<file path="config.mk">
export PLATFORM = asap7
export DESIGN_NAME = hull_fifo
export DESIGN_NICKNAME = d
export VERILOG_FILES = /design/src/rtl/hull_fifo_pkg.sv /design/src/rtl/hull_fifo_ram.sv /design/src/rtl/hull_fifo.sv
export SDC_FILE = /design/constraint.sdc
export NUM_CORES = 1
export LEC_CHECK = 0
export BUFFER_PORTS_ARGS = -buffer_cell BUFx2_ASAP7_75t_R
export CAP_MARGIN = 10
export CORE_MARGIN = 1
export CORE_UTILIZATION = 28
export CORNER = TC
export CTS_CLUSTER_DIAMETER = 5
export DETAILED_ROUTE_END_ITERATION = 16
export GPL_TIMING_DRIVEN = 0
export SYNTH_ARGS = -nofsm -noshare
export SYNTH_HDL_FRONTEND = slang
export SYNTH_SLANG_ARGS = --single-unit
</file>
<file path="constraint.sdc">
# times in ps, capacitances in fF
create_clock -name clock -period 410 [get_ports clock]
set_clock_uncertainty 10 [all_clocks]
set_input_delay 20.5 -clock clock [delete_from_list [all_inputs] [get_ports clock]]
set_output_delay 20.5 -clock clock [all_outputs]
set_load 2 [all_outputs]
</file>
<file path="src/rtl/hull_fifo_pkg.sv">
// Shared constants for hull_fifo: storage-type selectors and the per-instance
// FIFO configurations used by the F1 AMI-to-AXI4 read path.
package hull_fifo_pkg;

  localparam int FIFO_TYPE_REG  = 0;
  localparam int FIFO_TYPE_BRAM = 1;

  // Depth constants are log2 of the entry count (they feed LOG_DEPTH).
  localparam int F1_AMI2AXI4_RdPath_RdReqFIFO_Type   = FIFO_TYPE_REG;
  localparam int F1_AMI2AXI4_RdPath_RdReqFIFO_Depth  = 3;
  localparam int F1_AMI2AXI4_RdPath_RdRespFIFO_Type  = FIFO_TYPE_BRAM;
  localparam int F1_AMI2AXI4_RdPath_RdRespFIFO_Depth = 5;

endpackage

</file>
<file path="src/rtl/hull_fifo_ram.sv">
// Simple dual-port RAM: one write port, one synchronous read port, no reset.
// A read of the address being written in the same cycle returns the old word.
module hull_fifo_ram
  import hull_fifo_pkg::*;
#(
  parameter int WIDTH     = 32,
  parameter int LOG_DEPTH = 3
) (
  input  logic                 clk,
  input  logic                 we_i,
  input  logic [LOG_DEPTH-1:0] waddr_i,
  input  logic [WIDTH-1:0]     wdata_i,
  input  logic [LOG_DEPTH-1:0] raddr_i,
  output logic [WIDTH-1:0]     rdata_o
);

  localparam int DEPTH = 1 << LOG_DEPTH;

  logic [WIDTH-1:0] mem_q [DEPTH];

  // NOTE: storage arrays carry no reset; a reset term would stop the array
  // mapping onto RAM/flop-array primitives and nothing reads stale words anyway.
  always_ff @(posedge clk) begin
    if (we_i) mem_q[waddr_i] <= wdata_i;
    rdata_o <= mem_q[raddr_i];
  end

endmodule

</file>
<file path="src/rtl/hull_fifo.sv">
// First-word-fall-through FIFO. Occupancy and flags are shared; TYPE picks a
// flop array or a synchronous-read RAM with a registered bypass head.
module hull_fifo
  import hull_fifo_pkg::*;
#(
  parameter int TYPE      = FIFO_TYPE_REG,
  parameter int WIDTH     = 32,
  parameter int LOG_DEPTH = 3
) (
  input  logic             clock,
  input  logic             reset_n,
  input  logic             wrreq,
  input  logic [WIDTH-1:0] data,
  output logic             full,
  output logic [WIDTH-1:0] q,
  output logic             empty,
  input  logic             rdreq
);

  localparam int                   DEPTH      = 1 << LOG_DEPTH;
  localparam logic [LOG_DEPTH:0]   FULL_COUNT = (LOG_DEPTH+1)'(DEPTH);
  localparam logic [LOG_DEPTH:0]   CNT_ONE    = (LOG_DEPTH+1)'(1);
  localparam logic [LOG_DEPTH-1:0] PTR_ONE    = LOG_DEPTH'(1);

  logic [LOG_DEPTH:0]   count_q, count_d;
  logic [LOG_DEPTH-1:0] wptr_q, wptr_d;
  logic [LOG_DEPTH-1:0] rptr_q, rptr_d;
  logic                 push, pop;

  // Flags come from registered occupancy only, so wrreq/rdreq never reach them.
  assign empty = (count_q == '0);
  assign full  = (count_q == FULL_COUNT);
  assign push  = wrreq && !full;
  assign pop   = rdreq && !empty;

  // NOTE: every signal assigned here gets a default first, so no path leaves
  // it unassigned and no latch is inferred.
  always_comb begin
    count_d = count_q;
    wptr_d  = wptr_q;
    rptr_d  = rptr_q;
    if (push) wptr_d = wptr_q + PTR_ONE;
    if (pop)  rptr_d = rptr_q + PTR_ONE;
    if (push && !pop)      count_d = count_q + CNT_ONE;
    else if (pop && !push) count_d = count_q - CNT_ONE;
  end

  // NOTE: state registers use non-blocking assignment so every flop samples
  // the pre-edge values regardless of block ordering.
  always_ff @(posedge clock or negedge reset_n) begin
    if (!reset_n) begin
      count_q <= '0;
      wptr_q  <= '0;
      rptr_q  <= '0;
    end else begin
      count_q <= count_d;
      wptr_q  <= wptr_d;
      rptr_q  <= rptr_d;
    end
  end

  generate
    if (TYPE == FIFO_TYPE_REG) begin : g_reg
      logic [WIDTH-1:0] mem_q [DEPTH];

      always_ff @(posedge clock) begin
        if (push) mem_q[wptr_q] <= data;
      end

      assign q = mem_q[rptr_q];

    end else if (TYPE == FIFO_TYPE_BRAM) begin : g_bram
      logic [WIDTH-1:0] ram_rdata;
      logic [WIDTH-1:0] byp_q;
      logic             use_byp_q;
      logic             use_byp_d;

      // The RAM always prefetches the next head. When that head is the word
      // being written this edge (empty, or draining its last entry), the RAM
      // would return the old word, so the incoming data is captured instead.
      assign use_byp_d = push && (wptr_q == rptr_d);

      hull_fifo_ram #(
        .WIDTH     (WIDTH),
        .LOG_DEPTH (LOG_DEPTH)
      ) u_ram (
        .clk     (clock),
        .we_i    (push),
        .waddr_i (wptr_q),
        .wdata_i (data),
        .raddr_i (rptr_d),
        .rdata_o (ram_rdata)
      );

      always_ff @(posedge clock or negedge reset_n) begin
        if (!reset_n) use_byp_q <= 1'b0;
        else          use_byp_q <= use_byp_d;
      end

      always_ff @(posedge clock) begin
        if (use_byp_d) byp_q <= data;
      end

      assign q = use_byp_q ? byp_q : ram_rdata;

    end else begin : g_bad_type
      $error("hull_fifo: unsupported TYPE %0d", TYPE);
    end
  endgenerate

endmodule

</file>
==> impl_metrics.ini, run 1 <==
[sta]
fin_setup_tns_ps = 0
fmax_ghz = 2.52
timing.final.crit_share = 0.968
fin_crit_ps = 397
hold_violations = 0
slew_viol_final = 0
rsz0062_at_grt = false
hold_slack_ps = 5.02
worst_pin_slew_ps = 77.3
setup_viol = 0
maxSlewHeadroom = 0.759

[finish]
num-fill-cells = 3055
final_util = 0.346
num_antenna_cells = 0
drive_gt1_frac = 0.408
area.growth.synth_to_final_pct = 22.2
final_net_count = 1685

[clock_network]
clk_pin_slew_worst_paths_ps = 12
root_buffer = BUFx8
insertion_delay_ps = 91
post_cts.repair.setup_buffers = 0
cts_sinks = 266
cts_tree = done
cts-buffers-inserted = 39
h-tree-depth = 2
clockBufferDepth = 3

[power_and_ir_drop]
ir_worst_vdd_uv = 5590
power_density_mw_per_mm2 = 24900
p_leak_nw = 188

[critical_path]
crit_end = q[12]
slowest_stage = DFFASRHQNx1
reg2reg_from = count_q[1]
critical_path.max_fanout = 10
crit_chain = BUFx3 -> BUFx2 -> OA211x2 -> OR3x1 -> OA21x2 -> BUFx2
reg2reg_slack_ps = 57
crit_path_max_incr_delay_ps = 74
reg2reg_depth = 7
startpoint = rptr_q[1]
critPathLaunchType = flop
r2r_end = g_reg.mem_q[4][14]
arrival_ps = 366
cp-end-kind = output port
required_ps = 380
timing.critical_path.mode_cell = BUFx2
critPathKind = flop to output port

[floorplan]
core_um2 = 635
die_x_um = 27.3
dieArea_um2 = 747
pin_count = 70
rows = 93
start_util = 0.283
die_h_um = 27.3

[logic_synthesis]
synth_seq_area_share = 0.437
ys_ff_latch = 266
postSynthCellCount = 1389
synth.distinct_cells = 24
synth_area_um2 = 180
yosys_warnings = 1
avgSynthCellArea_um2 = 0.129

[grt]
grt_start_max_net_pins = 14
grt_pass1_wl_mm = 6.87
grt_use_total = 0.0752
grt_remaining_overflow = 0
grt_pass1_vias = 12000

[detailed_routing]
m3_length_mm = 2.22
drt-m2-wl_mm = 1.96
drt_iter0_drc = 267
drt-pass1-iter-count = 4
drc_errors = 0
wl_m4_um = 390
drt-total-wl_mm = 4.66
vias_per_cell = 6.95
via_count = 13300
wire_per_inst_um = 2.44
postRouteAntennaNets = 0

[placed_design]
hpwlAfterDp_mm = 3.09
gp_congestion = 0.563
portBuffers = 69

[status]
run_status = complete, no violations

[hold_path]
hp-class = input port to flop

[job]
drv_cap = 0
[sequential cells by signal, indices dropped and copies added (netlist names)]
| signal | cells |
|---|---|
| wptr_q | 3 |
| count_q | 4 |
| g_reg.mem_q | 256 |
| rptr_q | 3 |
[cells in the final DEF (no fill, tap or decap), types with 10 or more instances in the layout]
cell / count
AO21x2: 56
NOR2x1: 195
BUFx2: 273
OAI21x1: 35
AO21x1: 202
BUFx3: 26
OA211x2: 97
DFFASRHQNx1: 10
NAND2x1: 132
DFFHQNx1: 256
BUFx6f: 13
BUFx16f: 34
TIEHIx1: 10
OA21x2: 98
INVx1: 106
OR2x2: 33
OR3x1: 34
[worst max-delay path: cells and delay by family (launching register included)]
family,cells,cell delay (ps)
AO/OA/AOI/OAI,2,65
buffers and inverters,3,100
flip-flops,1,74
AND/OR/NAND/NOR,1,32
[final cells by class]
type	count	area, um2	area share
plain buffers	109	10.5	0.0480
clock buffers	55	15.4	0.0702
clock inverters	15	1.74	0.00790
inverters	108	4.75	0.0216
multi-input cells	905	86.2	0.393
flip-flops and latches	266	78.4	0.357
well taps	233	6.79	0.0309
tie cells	10	0.437	0.00199
repair buffers	209	15.2	0.0694
[cells in the mapped netlist]
cell | number | area share
BUFx2 | 72 | 0.029
AND3x1 | 5 | 0.0024
INVx1 | 108 | 0.026
TIEHIx1 | 1 | 0.00024
XNOR2x2 | 7 | 0.0062
AO21x1 | 202 | 0.098
OA21x2 | 98 | 0.056
DFFHQNx1 | 256 | 0.42
DFFASRHQNx1 | 10 | 0.021
AND2x2 | 2 | 0.00097
AO21x2 | 56 | 0.032
BUFx3 | 18 | 0.0088
NOR2x1 | 195 | 0.095
NAND2x1 | 132 | 0.064
OR4x1 | 2 | 0.0011
OAI21x1 | 35 | 0.023
NAND3x2 | 1 | 0.0016
OR2x2 | 33 | 0.016
OR3x1 | 34 | 0.017
FAx1 | 1 | 0.0011
BUFx12f | 6 | 0.0088
OA211x2 | 97 | 0.063
AND4x1 | 5 | 0.0028
BUFx6f | 13 | 0.011
[per-layer routing]
| metal | share of wire | global-route usage | vias up |
|---|---|---|---|
| M7 | 0 | 0 | - |
| M4 | 0.084 | 0.0174 | 101 |
| M2 | 0.42 | 0.184 | 7343 |
| M6 | 0 | 0 | 0 |
| M5 | 0.021 | 0.0145 | 0 |
| M3 | 0.48 | 0.150 | 719 |
| M1 | - | - | 5120 |
[worst min-delay path by stage]
stage,to,depth (start not counted),slack [ps],from
floorplan,count_q[0],0,-11,reset_n
global placement,count_q[2],1,15,reset_n
detailed placement,count_q[2],1,16,reset_n
CTS,g_reg.mem_q[4][27],5,3,data[27]
global route,g_reg.mem_q[0][20],5,2,data[20]
finish,g_reg.mem_q[6][20],5,5,data[20]
[per-stage QoR]
step | cells | area [um2] | worst slack, ps | total power [mW]
after floorplan | 1398 | 180 | 85.9 | 3.75
after global placement | 1700 | 192 | 78.0 | 4.17
after detailed placement | 1700 | 192 | 75.4 | 4.19
after CTS | 1910 | 219 | 0.0573 | 5.48
after global routing | 1910 | 220 | 1.54 | 5.65
final | 1910 | 220 | 13.3 | 5.47
[cell families (layout without fill, tap and decap cells)]
| family | Yosys count | count (layout) | synth area share |
|---|---|---|---|
| AO/OA/AOI/OAI | 488 | 488 | 0.271 |
| XOR/XNOR | 7 | 7 | 0.00625 |
| adder cells (fa/ha/maj) | 1 | 1 | 0.00114 |
| buffers and inverters | 217 | 496 | 0.0836 |
| flip-flops | 266 | 266 | 0.437 |
| other | 1 | 10 | 0.000243 |
| AND/OR/NAND/NOR | 409 | 409 | 0.201 |
[timing repair]
action | CTS | global route
cloned | 0 | 0
endpoints found under the setup margin | 29 | 30
hold buffers | 140 | 0
resized for setup | 8 | 8
hold endpoints to repair | 271 | 0
[report_power, final]
group          switching [mW]  total, mW  internal, mW
registers               0.288       1.80          1.51
logic                    1.12       2.46          1.34
clock network           0.401       1.21         0.811
total                    1.81       5.47          3.66
No activity file was read; power rests on OpenSTA's default activity.
==> run 2, diff against run 1 <==
--- a/config.mk
+++ b/config.mk
@@ -7,6 +7,7 @@
 export LEC_CHECK = 0
 export BUFFER_PORTS_ARGS = -buffer_cell BUFx2_ASAP7_75t_R
 export CAP_MARGIN = 10
+export CORE_ASPECT_RATIO = 1.25
 export CORE_MARGIN = 1
 export CORE_UTILIZATION = 28
 export CORNER = TC
==> impl_metrics.ini, run 2 (same netlist as run 1, synthesis figures left out) <==
[critical_path]
cp-end-kind = output port
critPathLaunchType = flop
critPathKind = flop to output port
required_ps = 380
arrival_ps = 366
critical_path.max_fanout = 10

[detailed_routing]
drt-total-wl_mm = 4.70
m3_length_mm = 2.38
drt-m2-wl_mm = 1.88
drt_iter0_drc = 226
drt-pass1-iter-count = 4
via_count = 13200
wl_m4_um = 349
vias_per_cell = 7.02
wire_per_inst_um = 2.50
drc_errors = 0
postRouteAntennaNets = 0

[status]
run_status = complete, no violations

[finish]
reg_top3 = g_reg.mem_q (256), count_q (4)
fin_area_um2 = 218
final_net_count = 1682
mostFrequentLayoutCell = BUFx2
largest-register = g_reg.mem_q
num-fill-cells = 2985
num_antenna_cells = 0
final_cell_mix = BUFx2, DFFHQNx1, AO21x1
largest_register_ffs = 256
area.growth.synth_to_final_pct = 21.1
drive_gt1_frac = 0.406

[grt]
grt_pass1_vias = 12200
grt_remaining_overflow = 0
grt_pass1_wl_mm = 7.00
grt_start_max_net_pins = 15
grt_use_total = 0.0749

[placed_design]
hpwlAfterDp_mm = 3.18
placed_area_um2 = 191
portBuffers = 69
pre_cts_ws_ps = 76.4
gp_congestion = 0.542

[clock_network]
cts-buffers-inserted = 37
post_cts.repair.setup_buffers = 0
clockBufferDepth = 3
root_buffer = BUFx8
insertion_delay_ps = 89
cts_tree = done
h-tree-depth = 2
cts_sinks = 266
clk_pin_slew_worst_paths_ps = 12

[floorplan]
pin_count = 70
die_h_um = 30.3
die_x_um = 24.7
start_util = 0.283
rows = 104
core_um2 = 635
dieArea_um2 = 748

[sta]
fin_setup_tns_ps = 0
hold_violations = 0
fmax_ghz = 2.52
fin_crit_ps = 397
maxSlewHeadroom = 0.738
worst_pin_slew_ps = 83.7
rsz0062_at_grt = false
setup_viol = 0
hold_slack_ps = 2.49
slew_viol_final = 0
timing.final.crit_share = 0.968
finalWorstSetupSlack_ps = 13.3

[power_and_ir_drop]
power_density_mw_per_mm2 = 24700
p_leak_nw = 185
ir_worst_vdd_uv = 5590
power.total_mw = 5.38

[hold_path]
hp-class = input port to flop

[job]
drv_cap = 0
run 2: cell types whose count changed in the layout (fill, tap and decap cells not counted), sizes merged:
cell / previous run / this run
BUF: 373 / 366
CKINVDC: 1 / 3
INV: 122 / 123
run 2: metal layers:
metal / vias up / global-route usage / part of all wire
M7: - / 0 / 0
M6: 0 / 0 / 0
M5: 0 / 0.0127 / 0.020
M4: 84 / 0.0136 / 0.074
M3: 639 / 0.160 / 0.51
M2: 7361 / 0.175 / 0.40
M1: 5113 / - / -
run 2: metrics by stage:
| stage | util | cells |
|---|---|---|
| floorplan | - | 1398 |
| global route | 0.343 | 1881 |
| global placement | 0.301 | 1675 |
| finish | 0.343 | 1881 |
| detailed placement | 0.301 | 1675 |
| CTS | 0.342 | 1881 |
run 2: area by class of cell:
type                    count  area (um2)  share of cell area
plain buffers             109        10.5              0.0482
well taps                 208        6.07              0.0279
multi-input cells         905        86.2               0.396
clock inverters            18        2.51              0.0115
inverters                 108        4.74              0.0218
clock buffers              49        13.6              0.0626
flip-flops and latches    266        78.4               0.360
tie cells                  10       0.437             0.00201
repair buffers            208        15.2              0.0697
run 2: worst paths after layout:
path | from | end | slack (ps) | cells after the start
max in group asynchronous | reset_n | count_q[3] | 363 | 6
hold / removal | rdreq | count_q[2] | 2 | 5
min in group asynchronous | reset_n | rptr_q[2] | 5 | 6
setup / recovery | rptr_q[1] | q[17] | 13 | 6
setup reg to reg | count_q[1] | g_reg.mem_q[4][17] | 61 | 7
hold reg to reg | g_reg.mem_q[3][25] | g_reg.mem_q[3][25] | 56 | 2
run 2: what timing repair did:
action / CTS / global route
hold buffers: 139 / 0
hold endpoints to repair: 271 / 0
endpoints found under the setup margin: 22 / 28
resized for setup: 7 / 6
run 2: power breakdown:
| group | total, mW | internal (mW) | switching, mW |
|---|---|---|---|
| registers | 1.80 | 1.51 | 0.289 |
| clock network | 1.12 | 0.722 | 0.402 |
| logic | 2.46 | 1.34 | 1.12 |
run 2: critical path, cell delays in order, from the launching register on:
cell and delay (ps):
DFFASRHQNx1 74, BUFx3 39, BUFx2 37, OA211x2 45
OR3x1 34, OA21x2 21, BUFx2 23
==> run 3, diff against run 2 <==
--- a/config.mk
+++ b/config.mk
@@ -5,6 +5,7 @@
 export SDC_FILE = /design/constraint.sdc
 export NUM_CORES = 1
 export LEC_CHECK = 0
+export ABC_AREA = 1
 export BUFFER_PORTS_ARGS = -buffer_cell BUFx2_ASAP7_75t_R
 export CAP_MARGIN = 10
 export CORE_ASPECT_RATIO = 1.25
==> impl_metrics.ini, run 3 <==
[status]
run_status = complete, no violations

[clock_network]
h-tree-depth = 1
cts_sinks = 266
clockBufferDepth = 3
clk_pin_slew_worst_paths_ps = 14
cts-buffers-inserted = 31
cts_tree = done
insertion_delay_ps = 100
root_buffer = BUFx8

[logic_synthesis]
synthTopCellsByArea = DFFHQNx1, AO21x1, OR3x1, NAND2x1, NAND2x2
async_flop_share = 0.0376
synth_most_common_cell = AO21x1
avgSynthCellArea_um2 = 0.125
synth_area_um2 = 206
yosysTopAreaCellShare = 0.362
synth_seq_area_share = 0.380
ys_ff_latch = 266
ys_top_cells_by_count = AO21x1, DFFHQNx1, OR3x1, INVx1, NAND2x1
postSynthCellCount = 1654
synth.distinct_cells = 24
yosys_warnings = 1
synth_ff_type = DFFHQNx1
synth_area_leader_cell = DFFHQNx1

[finish]
largest-register = g_reg.mem_q
reg_top3 = g_reg.mem_q (256), count_q (4)
num_antenna_cells = 0
area.growth.synth_to_final_pct = 16.5
mostFrequentLayoutCell = AO21x1
final_net_count = 1893
drive_gt1_frac = 0.256
largest_register_ffs = 256
final_cell_mix = AO21x1, OR3x1, DFFHQNx1

[grt]
grt_pass1_wl_mm = 8.66
grt_remaining_overflow = 0
grt_use_total = 0.0834
grt_start_max_net_pins = 15
grt_pass1_vias = 14400

[power_and_ir_drop]
p_leak_nw = 189
p_sw_frac = 0.407
clkPwrFrac = 0.188
switching_power_mw = 2.29
power.total_mw = 5.63
ir_worst_vdd_uv = 6140
power_density_mw_per_mm2 = 23400
p_int_mw = 3.34
p_comb_frac = 0.502
p_seq_frac = 0.310

[critical_path]
slowest_stage = DFFASRHQNx1
reg2reg_depth = 8
arrival_ps = 366
required_ps = 380
cp-end-kind = output port
crit_chain = BUFx6f -> BUFx2 -> AO21x1 -> AO21x1 -> AO21x1 -> NAND2x1 -> BUFx2
critPathKind = flop to output port
timing.critical_path.mode_cell = AO21x1
critical_path.max_fanout = 10
critPathLaunchType = flop
crit_path_max_incr_delay_ps = 78

[sta]
slew_viol_final = 0
hold_violations = 0
maxSlewHeadroom = 0.708
fmax_ghz = 2.52
fin_crit_ps = 397
fin_setup_tns_ps = 0
timing.final.crit_share = 0.967
rsz0062_at_grt = false
setup_viol = 0
worst_pin_slew_ps = 93.5
finalWorstSetupSlack_ps = 13.5

[placed_design]
portBuffers = 69
gp_congestion = 0.589
pre_cts_ws_ps = 69.1
hpwlAfterDp_mm = 4.32

[detailed_routing]
top_layer_used = M5
via_count = 16000
wl_m4_um = 522
drt-pass1-iter-count = 4
drt_iter0_drc = 266
drt-m2-wl_mm = 2.19
postRouteAntennaNets = 0
wire_per_inst_um = 2.87
vias_per_cell = 7.61
drt-total-wl_mm = 6.04
m3_length_mm = 3.15
drc_errors = 0

[floorplan]
rows = 112
die_h_um = 32.3
core_um2 = 732
die_x_um = 26.3
start_util = 0.282
pin_count = 70
dieArea_um2 = 850

[hold_path]
holdPathStages = 6
hp-class = input port to flop

[job]
drv_cap = 0
## run 3: cell count changes after synthesis, sizes merged, moves of 33 or more
cell	change
AOI221	+46
INV	+73
OR2	-33
NOR2	-183
AOI22	+41
AO21	+145
OR3	+222
BUF	+41
NAND2	+142
OA211	-97
OA21	-98
## run 3: power groups by stage
stage	clock [mW]	sequential [mW]	combinational [mW]
6_report	1.06	1.74	2.82
5_1_grt	1.09	1.77	2.94
3_5_place_dp	0	1.77	2.76
2_1_floorplan	0	1.73	2.21
3_3_place_gp	0	1.76	2.74
4_1_cts	1.06	1.74	2.79
## run 3: what timing repair did
action,in CTS,in global routing
gates cloned,0,1
hold endpoints to repair,273,0
resized for setup,10,16
hold buffers,85,0
pin swaps,0,1
setup buffers,1,4
endpoints found under the setup margin,32,30
## run 3: final timing paths
kind                       slack (ps)                  to               start
hold reg to reg                    52  g_reg.mem_q[1][20]  g_reg.mem_q[1][20]
min in group asynchronous           7          count_q[2]             reset_n
setup / recovery                   13               q[10]           rptr_q[0]
max in group asynchronous         358           rptr_q[0]             reset_n
setup reg to reg                   60  g_reg.mem_q[3][20]          count_q[2]
hold / removal                      3  g_reg.mem_q[4][23]            data[23]
## run 3: area by class of cell
cell class	count	area [um2]
fillers	3402	491
repair buffers	159	11.7
multi-input cells	1057	107
inverters	181	7.96
tie cells	10	0.437
plain buffers	150	12.9
flip-flops and latches	266	78.4
well taps	224	6.53
clock inverters	14	2.07
clock buffers	41	12.6
## run 3: kinds of logic (layout without fill, tap and decap cells)
logic type                 after synthesis  after routing  share of synthesized area
adders and majority gates                1              1                   0.000990
buffers and inverters                  331            545                     0.0990
and+or+nand+nor                        550            551                      0.264
AOI/OAI and AO/OA                      497            497                      0.249
xor gates and xnor gates                 8              8                    0.00622
other                                    1             10                   0.000212
DFF                                    266            266                      0.380
## run 3: stage by stage
step,instances,hold WS (ps),util,instance area [um2]
global route,2102,4.06,0.328,240
floorplan,1663,-10.7,-,207
finish,2102,2.95,0.328,240
global placement,1956,15.2,0.298,218
CTS,2097,0.819,0.327,239
detailed placement,1956,16.3,0.298,218
## run 3: metal layers
layer / global-route usage / up-vias
M4: 0.0132 / 156
M2: 0.182 / 8905
M1: - / 5934
M7: 0 / -
M6: 0 / 0
M5: 0.0189 / 0
M3: 0.187 / 998
## run 3: critical path: cells and delay by family, from the launching register on
kind,cells,cell delay (ps)
buffers and inverters,3,90
AOI/OAI and AO/OA,3,83
DFF,1,78
and+or+nand+nor,1,12
